### config.mk
export PLATFORM = asap7
export DESIGN_NAME = shift_sequencer_flat
export DESIGN_NICKNAME = d
export VERILOG_FILES = /design/src/rtl/shift_sequencer_if.sv /design/src/rtl/shift_sequencer.sv /design/src/flat_wrapper.sv
export SDC_FILE = /design/constraint.sdc
export NUM_CORES = 1
export LEC_CHECK = 0
export BUFFER_PORTS_ARGS = -buffer_cell BUFx2_ASAP7_75t_R
export CAP_MARGIN = 20
export CELL_PAD_IN_SITES_DETAIL_PLACEMENT = 1
export CELL_PAD_IN_SITES_GLOBAL_PLACEMENT = 1
export CORE_MARGIN = 1
export CORE_UTILIZATION = 36
export CORNER = TC
export DETAILED_ROUTE_END_ITERATION = 6
export GPL_TIMING_DRIVEN = 1
export HOLD_SLACK_MARGIN = 8.0
export PLACE_DENSITY_LB_ADDON = 0.1
export SYNTH_ARGS = -nofsm -noshare
export SYNTH_HDL_FRONTEND = slang
export SYNTH_SLANG_ARGS = --single-unit
### constraint.sdc
# times in ps, capacitances in fF
create_clock -name c -period 268 [get_ports c]
set_clock_uncertainty 20 [all_clocks]
set_input_delay 26.8 -clock c [delete_from_list [all_inputs] [get_ports c]]
set_output_delay 26.8 -clock c [all_outputs]
set_load 5 [all_outputs]
### src/rtl/shift_sequencer_if.sv
// rtl/shift_sequencer_if.sv - command handshake and completion bundle for shift_sequencer
interface shift_sequencer_if #(
  parameter int W  = 8,
  parameter int CW = $clog2(W)
) ();
  logic          cmd_valid;
  logic          cmd_ready;
  logic [2:0]    cmd_op;
  logic [CW-1:0] cmd_cnt;
  logic          cmd_fill;
  logic [W-1:0]  cmd_data;
  logic          done;
  logic          err;
  logic [W-1:0]  res;

  modport master (
    output cmd_valid, cmd_op, cmd_cnt, cmd_fill, cmd_data,
    input  cmd_ready, done, err, res
  );

  modport slave (
    input  cmd_valid, cmd_op, cmd_cnt, cmd_fill, cmd_data,
    output cmd_ready, done, err, res
  );
endinterface

### src/rtl/shift_sequencer.sv
// rtl/shift_sequencer.sv - sequences load/shift/rotate commands onto a universal shift register
module shift_sequencer #(
  parameter int W  = 8,
  parameter int CW = $clog2(W)
) (
  input  logic            c,
  input  logic            rst,
  shift_sequencer_if.slave cmd,
  output logic            l,
  output logic            r,
  output logic            i,
  output logic [W-1:0]    d,
  input  logic [W-1:0]    q
);
  typedef enum logic [1:0] {S_IDLE, S_RUN, S_DONE} state_e;

  localparam logic [2:0] OP_LOAD = 3'd0;
  localparam logic [2:0] OP_SHL  = 3'd1;
  localparam logic [2:0] OP_SHR  = 3'd2;
  localparam logic [2:0] OP_ROL  = 3'd3;
  localparam logic [2:0] OP_ROR  = 3'd4;
  localparam logic [2:0] OP_ASR  = 3'd5;
  localparam logic [CW-1:0] REM_ONE = CW'(1);

  state_e        state_q, state_d;
  logic [2:0]    op_q, op_d;
  logic          fill_q, fill_d;
  logic [W-1:0]  data_q, data_d;
  logic [CW-1:0] rem_q, rem_d;
  logic          err_q, err_d;
  logic          illegal;

  always_ff @(posedge c) begin
    if (rst) begin
      state_q <= S_IDLE;
      op_q    <= OP_LOAD;
      fill_q  <= 1'b0;
      data_q  <= '0;
      rem_q   <= '0;
      err_q   <= 1'b0;
    end else begin
      state_q <= state_d;
      op_q    <= op_d;
      fill_q  <= fill_d;
      data_q  <= data_d;
      rem_q   <= rem_d;
      err_q   <= err_d;
    end
  end

  assign illegal = (cmd.cmd_op > OP_ASR);
  assign d       = data_q;

  always_comb begin
    state_d       = state_q;
    op_d          = op_q;
    fill_d        = fill_q;
    data_d        = data_q;
    rem_d         = rem_q;
    err_d         = err_q;
    cmd.cmd_ready = 1'b0;
    cmd.done      = 1'b0;
    cmd.err       = 1'b0;
    cmd.res       = '0;
    l             = 1'b0;
    r             = 1'b0;
    i             = 1'b0;

    case (state_q)
      S_IDLE: begin
        cmd.cmd_ready = 1'b1;
        if (cmd.cmd_valid) begin
          op_d    = cmd.cmd_op;
          fill_d  = cmd.cmd_fill;
          data_d  = cmd.cmd_data;
          rem_d   = (cmd.cmd_op == OP_LOAD) ? REM_ONE : cmd.cmd_cnt;
          err_d   = illegal;
          // Zero-count and illegal commands skip RUN so the register is never touched.
          state_d = (rem_d != '0 && !illegal) ? S_RUN : S_DONE;
        end
      end
      S_RUN: begin
        case (op_q)
          OP_LOAD: begin l = 1'b1; r = 1'b1; end
          OP_SHL:  begin r = 1'b1; i = fill_q; end
          OP_ROL:  begin r = 1'b1; i = q[W-1]; end
          OP_SHR:  begin l = 1'b1; i = fill_q; end
          OP_ROR:  begin l = 1'b1; i = q[0]; end
          OP_ASR:  begin l = 1'b1; i = q[W-1]; end
          default: begin l = 1'b0; r = 1'b0; end
        endcase
        rem_d = rem_q - REM_ONE;
        if (rem_q == REM_ONE) begin
          state_d = S_DONE;
        end
      end
      S_DONE: begin
        cmd.done = 1'b1;
        cmd.err  = err_q;
        cmd.res  = q;
        state_d  = S_IDLE;
      end
      default: state_d = S_IDLE;
    endcase
  end
endmodule

### src/flat_wrapper.sv
// flat-port wrapper written by rule: the top's interface ports become plain ports
module shift_sequencer_flat 
#(
  parameter int W  = 8,
  parameter int CW = $clog2(W)
)
  (c, rst, l, r, i, d, q, cmd_cmd_valid, cmd_cmd_op, cmd_cmd_cnt, cmd_cmd_fill, cmd_cmd_data, cmd_cmd_ready, cmd_done, cmd_err, cmd_res);
  shift_sequencer_if #(.W(W), .CW(CW)) cmd_i ();
  input  logic c;
  input  logic rst;
  output logic l;
  output logic r;
  output logic i;
  output logic [W-1:0] d;
  input  logic [W-1:0] q;
  input wire logic [$bits(cmd_i.cmd_valid)-1:0] cmd_cmd_valid;
  input wire logic [$bits(cmd_i.cmd_op)-1:0] cmd_cmd_op;
  input wire logic [$bits(cmd_i.cmd_cnt)-1:0] cmd_cmd_cnt;
  input wire logic [$bits(cmd_i.cmd_fill)-1:0] cmd_cmd_fill;
  input wire logic [$bits(cmd_i.cmd_data)-1:0] cmd_cmd_data;
  output wire logic [$bits(cmd_i.cmd_ready)-1:0] cmd_cmd_ready;
  output wire logic [$bits(cmd_i.done)-1:0] cmd_done;
  output wire logic [$bits(cmd_i.err)-1:0] cmd_err;
  output wire logic [$bits(cmd_i.res)-1:0] cmd_res;
  assign cmd_i.cmd_valid = cmd_cmd_valid;
  assign cmd_i.cmd_op = cmd_cmd_op;
  assign cmd_i.cmd_cnt = cmd_cmd_cnt;
  assign cmd_i.cmd_fill = cmd_cmd_fill;
  assign cmd_i.cmd_data = cmd_cmd_data;
  assign cmd_cmd_ready = cmd_i.cmd_ready;
  assign cmd_done = cmd_i.done;
  assign cmd_err = cmd_i.err;
  assign cmd_res = cmd_i.res;
  shift_sequencer #(.W(W), .CW(CW)) u_core (.c(c), .rst(rst), .cmd(cmd_i), .l(l), .r(r), .i(i), .d(d), .q(q));
endmodule
==> results of run 1 <==
[registers in the layout, indices dropped and copies added, names as in the netlist]
register	flops
u_core.state_q	2
u_core.err_q	1
u_core.fill_q	1
u_core.rem_q	3
u_core.op_q	3
u_core.d	8
[kinds of logic after synthesis]
kind of cell | synth area share [%]
AO/OA/AOI/OAI | 23.12
XOR/XNOR | 1.101
buffers and inverters | 10.91
flip-flops | 36.04
AND/OR/NAND/NOR | 28.83
[worst min-delay path by stage]
stage                     slack, ps                 to
after floorplan                  14  u_core.state_q[1]
after global placement           38  u_core.state_q[1]
after detailed placement         40  u_core.state_q[1]
after CTS                         9  u_core.state_q[1]
after global routing              9  u_core.state_q[1]
final                            10  u_core.state_q[1]
[cells in the final DEF, fill, tap and decap left out, types with 2 or more instances in the layout]
cell,Yosys,layout
BUFx2,3,64
INVx1,20,18
OA211x2,18,18
DFFHQNx1,18,17
BUFx3,1,14
OR2x2,12,12
AND3x1,10,10
AND2x2,5,5
OR3x1,5,5
OA21x2,5,5
NAND2x1,4,4
AO21x1,3,3
INVx2,0,2
AND4x1,2,2
BUFx4f,0,2
BUFx6f,1,2
[final cells by class]
type	count	area (sq um)	share of cell area, %
Clock buffer	4	0.3353	1.549
Sequential cell	18	5.263	24.31
Timing Repair Buffer	78	6.080	28.08
Tap cell	46	1.341	6.195
Multi-Input combinational cell	75	7.727	35.69
Inverter	20	0.9040	4.175
[per-layer routing]
| layer | wire [um] | GRT usage, % | share of wire (%) | up-vias |
|---|---|---|---|---|
| M3 | 172 | 14.21 | 45 | 66 |
| M1 | - | - | - | 557 |
| M7 | 0 | 0 | 0 | - |
| M6 | 0 | 0 | 0 | 0 |
| M5 | 15 | 2.414 | 4.0 | 0 |
| M2 | 152 | 13.96 | 40 | 679 |
| M4 | 38 | 3.993 | 10 | 19 |
[timing repair]
item                       4_1_cts  5_1_grt
hold endpoints to repair        16        0
setup endpoints to repair       12       12
pin swaps                        0        0
resized for setup                8       11
hold buffers                    25        0
setup buffers                    5        0
[worst reg2reg max path, delay by kind of cell, from the launching register on]
| family | cells | stage delay (ps) |
|---|---|---|
| and+or+nand+nor | 3 | 81 |
| DFF | 1 | 73 |
| buffers and inverters | 1 | 30 |
| AOI/OAI and AO/OA | 1 | 26 |
[report_power, final]
group	leakage (nW)	total [W]	internal [W]	switching, W
clock network	0.341	0.0000440	0.0000184	0.0000257
registers	4.13	0.0000964	0.0000908	0.00000554
logic	15.5	0.0000937	0.0000493	0.0000443
[stage by stage]
stage          instances   power, W  setup slack [ps]  hold WS [ps]
2_1_floorplan        119  0.0001656             49.28         14.08
4_1_cts              241  0.0002349            -11.59         9.405
6_report             241  0.0002341            -11.09         10.46
5_1_grt              241  0.0002426            -19.05         9.382
3_5_place_dp         207  0.0001828             28.78         39.99
3_3_place_gp         207  0.0001813             32.73         38.41
==> parameters.txt, run 1 <==
Parameter                              Value

GRT
  Congestion Overflow GR ... 0
  Global-route wire length before repair ... about 620 um
  Via count of the first global-routing pass ... 1,395
  Overall track demand over capacity in global routing ... 7.054%
  Maximum number of pins on one net before global-route repair ... 16

STA
  Fin. max-slew vios ... 0
  Final clock period utilization by the worst path ... 104.1%
  Headroom to the max-slew limit ... 73.85%
  Worst Setup Slack, final ... -11.09 ps
  Fin. Hold Viols ... 0
  Transition time of the tightest slew-check pin ... about 84 ps
  F_max ... about 3600 MHz
  Number of setup violations in the final report ... 1
  Total negative slack for setup checks ... -11.09 ps
  Final critical path time including I/O delays and setup ... between 200 and 300 ps
  Unrepaired setup endpoints after global routing ... yes

Routing
  DR iter-0 viols ... 22
  Total vias in the final route ... 1,321
  Total length of routed wires ... about 380 um
  DR vias/cell ... about 5.5
  Final routed wire length divided by cell count ... roughly 1.6 um
  First-pass DRT Iterations ... 4
  Post-route DRC violation count ... 0
  Antenna Nets Post-Route ... 0

Floorplan
  Height of the die ... 8.360 um
  Initial Util ... 37.12%
  Core area ... 39.23 sq um
  Die footprint ... 69.89 sq um
  IO Pins ... 48
  Die width ... around 8.4 um
  Number of rows created at floorplan ... 23

Placement
  Final HPWL DP ... between 200 and 300 um
  Placer congestion estimate ... 0.5017
  Cell area after placement ... approximately 19 sq um
  Port buffer count ... between 40 and 50

Critical path
  Maximum cell stage delay along the critical path ... 68 ps
  Required arrival time at the worst endpoint ... 221 ps
  Crit start category ... register
  Timing endpoint of the critical path ... i
  CP Data Arrival Time ... 232 ps
  Type of destination of the critical path ... output pin
  Cell with the largest stage delay on the worst path ... DFFHQNx1
  Family with the most delay on the worst path ... flip-flops
  Start-to-end type of the worst setup path ... register to output pin
  Critical path fanouts, max ... 4
  Endpoint of the most critical register-to-register path ... u_core.op_q[1]
  CP Cell Sequence ... XOR2x2, AO221x1, OA211x2, BUFx6f
  Buffers & Inverters on Critical Path ... 1
  Instance count on the critical path ... 4
  Minimum setup slack among reg-to-reg paths ... a little under 30 ps
  Worst-case reg-to-reg path depth ... 5
  Worst Setup SP ... u_core.op_q[2]
  R2r startpoint ... u_core.state_q[1]

Min path
  Hold_sp ... cmd_cmd_valid
  Cell depth of the worst min-delay path ... 4
  Worst min path class ... primary input to register

CTS
  Worst-Skew Late Latency ... about 45 ps
  Clk pin slew, worst setup/hold paths ... ~33 ps
  TritonCTS Buffers ... 3
  H-tree level count ... 1
  CTS tree ... done
  Bufs on Longest Clock Path ... 2
  Clock root buffer ... BUFx2
  CTS sink cnt ... 18

Logic synthesis
  Dominant synthesized flop cell ... DFFHQNx1
  Library cells used by synthesis ... 26
  Yosys top cell area share ... roughly 36%
  Proportion of synthesized chip area in sequential cells ... 36.04%
  Fraction of synthesis flops using an asynchronous set or reset pin ... 0%
  Synthesized netlist net count ... ~150
  Number of synthesis warnings ... 1
  Cell type with the largest total area after synthesis ... DFFHQNx1
  Biggest area contributors in the synthesized netlist ... DFFHQNx1 36%, OA211x2 14%, OR2x2 7.2%
  Synthesized area divided by synthesized cell count ... 0.1224 sq um
  Cell area after synthesis ... 14.57 sq um
  Cell with the most instances after synthesis ... INVx1
  Number of synthesized register bits ... 18
  List of most frequent post-synthesis cells ... 20 x INVx1, 18 x DFFHQNx1, 18 x OA211x2
  Mapped Cells ... between 100 and 150

Final layout
  Ratio of cells with drive above 1 in the final layout ... roughly two thirds
  Number of filler cells placed in the layout ... approximately 330
  Post-layout nets ... ~220
  Layout Cell Area excl Fill ... around 22 sq um
  Final Util ... approximately 55%
  Growth of design area from synthesis to finish ... 48.65%
  Antenna diodes ... 0

Pwr
  Leakage power ... 19.99 nW
  Power per cell area ... 10,810 nW/um^2
  Peak VDD IR ... about 3.0 mV

Run status
  Outcome ... complete, but fails checks
  Violations in the final reports ... setup timing

Run
  Number of maximum-capacitance constraint violations ... 0
No activity file was read; power rests on OpenSTA's default activity.
==> inputs of run 2 (changes only) <==
Settings changed: REMOVE_ABC_BUFFERS set to 1.
==> parameters.txt, run 2 (synthesis results as in run 1) <==
Parameter                              Value

Floorplan
  Core area ... 39.23 sq um (unchanged)
  Number of rows created at floorplan ... 23 (unchanged)
  Die footprint ... 69.89 sq um (unchanged)
  Die width ... 8.360 um (unchanged)
  IO Pins ... 48 (unchanged)
  Height of the die ... 8.360 um (unchanged)
  Initial Util ... 37.12% (unchanged)

GRT
  Overall track demand over capacity in global routing ... 6.577% (-0.48 points)
  Maximum number of pins on one net before global-route repair ... 16 (unchanged)
  Global-route wire length before repair ... 589 um (-5.0%)
  Via count of the first global-routing pass ... 1,368 (-1.9%)
  Congestion Overflow GR ... 0 (unchanged)

Routing
  Final routed wire length divided by cell count ... 1.536 um (-2.3%)
  DR iter-0 viols ... 47 (+110%)
  First-pass DRT Iterations ... 4 (unchanged)
  Post-route DRC violation count ... 0 (unchanged)
  Antenna Nets Post-Route ... 0 (unchanged)
  DR vias/cell ... 5.414 (-1.2%)
  Total length of routed wires ... 364 um (-4.0%)
  Total vias in the final route ... 1,283 (-2.9%)

Pwr
  Peak VDD IR ... 3.215 mV (+7.9%)
  Combinational share of power ... 40.5% (+0.5 points)
  Flop pwr share ... 43.5% (+2.3 points)
  Power per cell area ... 10,600 nW/um^2 (-1.9%)
  Internal ... 0.0001495 W (-5.7%)
  Share of power burned in the clock network ... 16.0% (-2.8 points)
  Switching power total ... 0.00007336 W (-2.9%)
  Total Power Consumption ... 0.0002229 W (-4.8%)
  Leakage power ... 18.54 nW (-7.2%)
  Sw frac ... 32.91% (+0.65 points)

Critical path
  Crit start category ... register
  Cell with the largest stage delay on the worst path ... DFFHQNx1
  CP Data Arrival Time ... 231 ps (-2 ps)
  Required arrival time at the worst endpoint ... 221 ps (about the same)
  Minimum setup slack among reg-to-reg paths ... 37 ps (+8 ps)
  R2r startpoint ... u_core.state_q[1]
  Type of destination of the critical path ... output pin
  Endpoint of the most critical register-to-register path ... u_core.op_q[1]
  Family with the most delay on the worst path ... flip-flops
  Buffers & Inverters on Critical Path ... 1 (unchanged)
  Start-to-end type of the worst setup path ... register to output pin
  Critical path fanouts, max ... 7 (+3)
  Maximum cell stage delay along the critical path ... 82 ps (+14 ps)
  CP Cell Sequence ... AND2x2, OA211x2, BUFx2
  Worst-case reg-to-reg path depth ... 4 (-1)

Final layout
  Antenna diodes ... 0 (unchanged)
  Commonest non-fill, non-tap cell in the layout ... BUFx2
  Number of standard cells in the final layout excluding fillers ... 237 (-1.7%)
  Growth of design area from synthesis to finish ... 44.35%
  Post-layout nets ... 219 (-1.4%)
  Number of flip-flops in the largest register ... 8 (unchanged)
  Layout Cell Area excl Fill ... 21.02 sq um (-2.9%)
  Leading cell types in the layout, fill and taps excluded ... 73 x BUFx2, 19 x INVx1, 18 x OA211x2, 18 x DFFHQNx1, 12 x OR2x2
  Ratio of cells with drive above 1 in the final layout ... 64.40% (-1.8 points)
  Storage cell area ... 5.249 sq um (-0.28%)
  Area used by multi-input combinational logic ... 7.727 sq um (unchanged)
  Number of filler cells placed in the layout ... 310 (-6.6%)

Placement
  Port buffer count ... 47 (unchanged)
  Inst Count DP ... 208 (+0.48%)
  Final HPWL DP ... 274.6 um (-2.2%)
  Placer congestion estimate ... 0.4863 (-3.1%)
  Cell area after placement ... 18.79 sq um (+0.47%)

STA
  Fin. Hold Viols ... 0 (unchanged)
  Number of setup violations in the final report ... 12 (+11)
  Fin. max-slew vios ... 0 (unchanged)
  Transition time of the tightest slew-check pin ... 88.62 ps (+4.935 ps)
  Unrepaired setup endpoints after global routing ... yes
  Worst Setup Slack, final ... -9.528 ps (+1.565 ps)
  Final clock period utilization by the worst path ... 103.6% (-0.58 points)
  Headroom to the max-slew limit ... 72.31% (-1.5 points)
  Final critical path time including I/O delays and setup ... 277.5 ps (-1.565 ps)
  F_max ... 3603 MHz (+0.56%)

CTS
  Bufs on Longest Clock Path ... 2 (unchanged)
  Clock root buffer ... BUFx2
  CTS tree ... done
  CTS sink cnt ... 18 (unchanged)
  Worst-Skew Late Latency ... 44 ps (-2 ps)
  TritonCTS Buffers ... 3 (unchanged)
  H-tree level count ... 1 (unchanged)
  Clk pin slew, worst setup/hold paths ... 31 ps (-2 ps)

Min path
  Hold_sp ... cmd_cmd_op[0]
  Cell depth of the worst min-delay path ... 3 (-1)
  Hold Path Sink ... u_core.op_q[0]
  Worst min path class ... primary input to register

Run status
  Outcome ... complete, but fails checks
  Violations in the final reports ... setup timing

Run
  Number of maximum-capacitance constraint violations ... 0 (unchanged)
==> run 2: changes by cell type in the layout (fill, tap and decap cells not counted), sizes merged <==
cell,before,now
BUF,82,78
==> run 2: routing by layer <==
| layer | GRT usage, % | wire (um) | vias up | part of all wire [%] |
|---|---|---|---|---|
| M4 | 3.146 | 42 | 15 | 12 |
| M3 | 14.91 | 172 | 71 | 47 |
| M1 | - | - | 550 | - |
| M7 | 0 | 0 | - | 0 |
| M5 | 1.207 | 12 | 0 | 3.3 |
| M2 | 12.51 | 137 | 647 | 38 |
| M6 | 0 | 0 | 0 | 0 |
==> run 2: worst max path at each step <==
stage | depth (start not counted) | end | slack, ps | from
finish | 3 | r | -10 | u_core.state_q[1]
global route | 4 | i | -18 | u_core.op_q[2]
CTS | 4 | i | -12 | u_core.op_q[2]
detailed placement | 3 | cmd_res[1] | 26 | u_core.state_q[1]
global placement | 4 | u_core.rem_q[1] | 32 | u_core.state_q[1]
floorplan | 4 | u_core.state_q[1] | 17 | u_core.state_q[0]
==> run 2: tightest hold or removal path, stage by stage <==
cell and delay [ps]:
BUFx2 15, BUFx2 20, OA211x2 31
==> run 2: final cells by class <==
cell class              instances  area share (%)
flip-flops and latches         18           24.97
inverters                      20           4.230
repair buffers                 75           26.63
well taps                      46           6.380
clock buffers                   3           1.040
multi-input cells              75           36.75
==> run 2: what timing repair did <==
item	in CTS	in global routing
hold buffers	23	1
hold endpoints to repair	16	1
resized for setup	4	0
setup buffers	2	0
endpoints found under the setup margin	13	12
pin swaps	1	1
gates cloned	0	0
==> run 2: through the flow <==
step | hold WS [ps] | worst slack (ps) | TNS [ps] | util (%)
floorplan | 14.08 | 17.32 | 0 | -
global placement | 37.38 | 32.31 | 0 | 47.90
detailed placement | 38.02 | 26.26 | 0 | 47.90
CTS | 8.083 | -11.87 | -82.67 | 53.40
global route | 9.384 | -18.49 | -185.9 | 53.59
finish | 10.57 | -9.528 | -65.35 | 53.59
==> run 2: power by group through the flow <==
stage	Sequential (W)	Clock, W	Combinational [W]
final	0.0000969	0.0000357	0.0000903
after CTS	0.0000969	0.0000361	0.0000904
after global routing	0.0000974	0.0000385	0.0000942
after floorplan	0.000101	0	0.0000592
after detailed placement	0.000101	0	0.0000820
after global placement	0.000101	0	0.0000809
==> inputs of run 3 (changes only) <==
Clock period 268 ps to 288 ps, I/O delays scaled along.
==> parameters.txt, run 3 (synthesis results as in run 1) <==
Parameter                              Value

STA
  Fin. Hold Viols ... 0 (unchanged)
  Fin. max-slew vios ... 0 (unchanged)
  Unrepaired setup endpoints after global routing ... no
  F_max ... 3561 MHz
  Total negative slack for setup checks ... 0 ps (+65.35 ps)
  Headroom to the max-slew limit ... 72.52% (+0.21 points)
  Number of setup violations in the final report ... 0 (-12)
  Transition time of the tightest slew-check pin ... 87.94 ps (-0.6797 ps)
  Final critical path time including I/O delays and setup ... 280.8 ps
  Final clock period utilization by the worst path ... 97.51%

Routing
  DR iter-0 viols ... 23 (-51%)
  Total vias in the final route ... 1,273 (-0.78%)
  Total length of routed wires ... 363 um (-0.27%)
  Post-route DRC violation count ... 0 (unchanged)
  First-pass DRT Iterations ... 2 (-2)
  Final routed wire length divided by cell count ... 1.519 um (-1.1%)
  Antenna Nets Post-Route ... 0 (unchanged)
  DR vias/cell ... 5.326 (-1.6%)

Critical path
  Start-to-end type of the worst setup path ... register to output pin
  Type of destination of the critical path ... output pin
  Required arrival time at the worst endpoint ... 239 ps (+18 ps)
  CP Data Arrival Time ... 232 ps (about the same)
  Critical path fanouts, max ... 4 (-3)
  Cell with the largest stage delay on the worst path ... DFFHQNx1
  Family with the most delay on the worst path ... flip-flops
  CP Cell Sequence ... XOR2x2, AO221x1, OA211x2, BUFx6f
  Buffers & Inverters on Critical Path ... 1 (unchanged)
  Crit start category ... register
  Maximum cell stage delay along the critical path ... 67 ps (-15 ps)

CTS
  Clk pin slew, worst setup/hold paths ... 33 ps (+2 ps)
  Clock root buffer ... BUFx2
  Bufs on Longest Clock Path ... 2 (unchanged)
  CTS tree ... done
  CTS sink cnt ... 18 (unchanged)
  TritonCTS Buffers ... 3 (unchanged)
  H-tree level count ... 1 (unchanged)
  Worst-Skew Late Latency ... 45 ps (+2 ps)

Final layout
  Ratio of cells with drive above 1 in the final layout ... 65.80% (+1.4 points)
  Post-layout nets ... 220 (+0.46%)
  Number of flip-flops in the largest register ... 8 (unchanged)
  Antenna diodes ... 0 (unchanged)
  Growth of design area from synthesis to finish ... 45.95%
  Leading cell types in the layout, fill and taps excluded ... 73 x BUFx2, 19 x INVx1, 18 x OA211x2, 16 x DFFHQNx1, 12 x OR2x2
  Commonest non-fill, non-tap cell in the layout ... BUFx2
  Number of standard cells in the final layout excluding fillers ... 239 (+0.84%)

Floorplan
  Number of rows created at floorplan ... 23 (unchanged)
  Initial Util ... 37.12% (unchanged)
  Die width ... 8.360 um (unchanged)
  Height of the die ... 8.360 um (unchanged)
  Core area ... 39.23 sq um (unchanged)
  Die footprint ... 69.89 sq um (unchanged)
  IO Pins ... 48 (unchanged)

Pwr
  Share of power burned in the clock network ... 19.1% (+3.1 points)
  Combinational share of power ... 39.0% (-1.5 points)
  Internal ... 0.0001459 W (-2.4%)
  Power per cell area ... 10,150 nW/um^2 (-4.2%)
  Switching power total ... 0.00006986 W (-4.8%)
  Flop pwr share ... 42.0% (-1.5 points)
  Leakage power ... 18.92 nW (+2.1%)
  Peak VDD IR ... 3.104 mV (-3.4%)
  Sw frac ... 32.37% (-0.54 points)

GRT
  Maximum number of pins on one net before global-route repair ... 16 (unchanged)
  Via count of the first global-routing pass ... 1,386 (+1.3%)
  Congestion Overflow GR ... 0 (unchanged)
  Overall track demand over capacity in global routing ... 6.521% (-0.057 points)
  Global-route wire length before repair ... 587 um (-0.34%)

Placement
  Final HPWL DP ... 274.3 um (-0.11%)
  Port buffer count ... 47 (unchanged)
  Inst Count DP ... 207 (-0.48%)
  Placer congestion estimate ... 0.4889 (+0.53%)

Min path
  Worst min path class ... primary input to register

Run
  Number of maximum-capacitance constraint violations ... 0 (unchanged)

Run status
  Outcome ... finished clean
-- run 3: timing repair --
action / CTS / global route
pin swaps: 1 / 0
setup endpoints to repair: 12 / 3
hold buffers: 24 / 0
setup buffers: 2 / 2
hold endpoints to repair: 16 / 0
resized for setup: 5 / 1
-- run 3: path summary, 6_finish.rpt --
kind / cells after the start / slack [ps] / from / end
worst min register to register: 2 / 55 / u_core.err_q / u_core.err_q
worst max-delay path: 4 / 7 / u_core.op_q[2] / i
worst max register to register: 5 / 61 / u_core.state_q[0] / u_core.op_q[1]
worst min-delay path: 3 / 11 / cmd_cmd_op[0] / u_core.op_q[0]
-- run 3: through the flow --
stage | total power [W] | hold WS [ps] | area, sq um | utilization, % | worst slack, ps
after global placement | 0.0001687 | 41.13 | 18.71 | 47.68 | 45.05
after global routing | 0.0002224 | 9.784 | 21.26 | 54.18 | 0.4405
after detailed placement | 0.0001697 | 40.21 | 18.71 | 47.68 | 42.29
final | 0.0002158 | 11.07 | 21.26 | 54.18 | 7.164
after floorplan | 0.0001492 | 16.08 | 13.85 | - | 37.32
after CTS | 0.0002154 | 11.32 | 21.07 | 53.70 | 0.1165
-- run 3: worst min-delay path, stage by stage --
cell and delay [ps]:
BUFx2 15, BUFx2 20, OA211x2 31
-- run 3: per-layer routing --
layer  wire, um  track usage (%)
M2          144            12.91
M3          172            14.35
M4           35            2.843
M5           11            1.461
M6            0                0
M7            0                0
-- run 3: area by class of cell --
cell class	instances	area [sq um]
tap	46	1.341
sequential	18	5.278
inverter	20	0.8894
fill	317	17.98
clock buffer	4	0.3353
timing repair buffer	76	5.686
multi-input combinational	75	7.727
-- run 3: power groups by stage --
| stage | combinational (W) | sequential [W] | clock (W) |
|---|---|---|---|
| final | 0.0000841 | 0.0000906 | 0.0000411 |
| after global routing | 0.0000880 | 0.0000911 | 0.0000433 |
| after CTS | 0.0000830 | 0.0000908 | 0.0000416 |
| after detailed placement | 0.0000754 | 0.0000943 | 0 |
| after global placement | 0.0000746 | 0.0000940 | 0 |
| after floorplan | 0.0000551 | 0.0000941 | 0 |
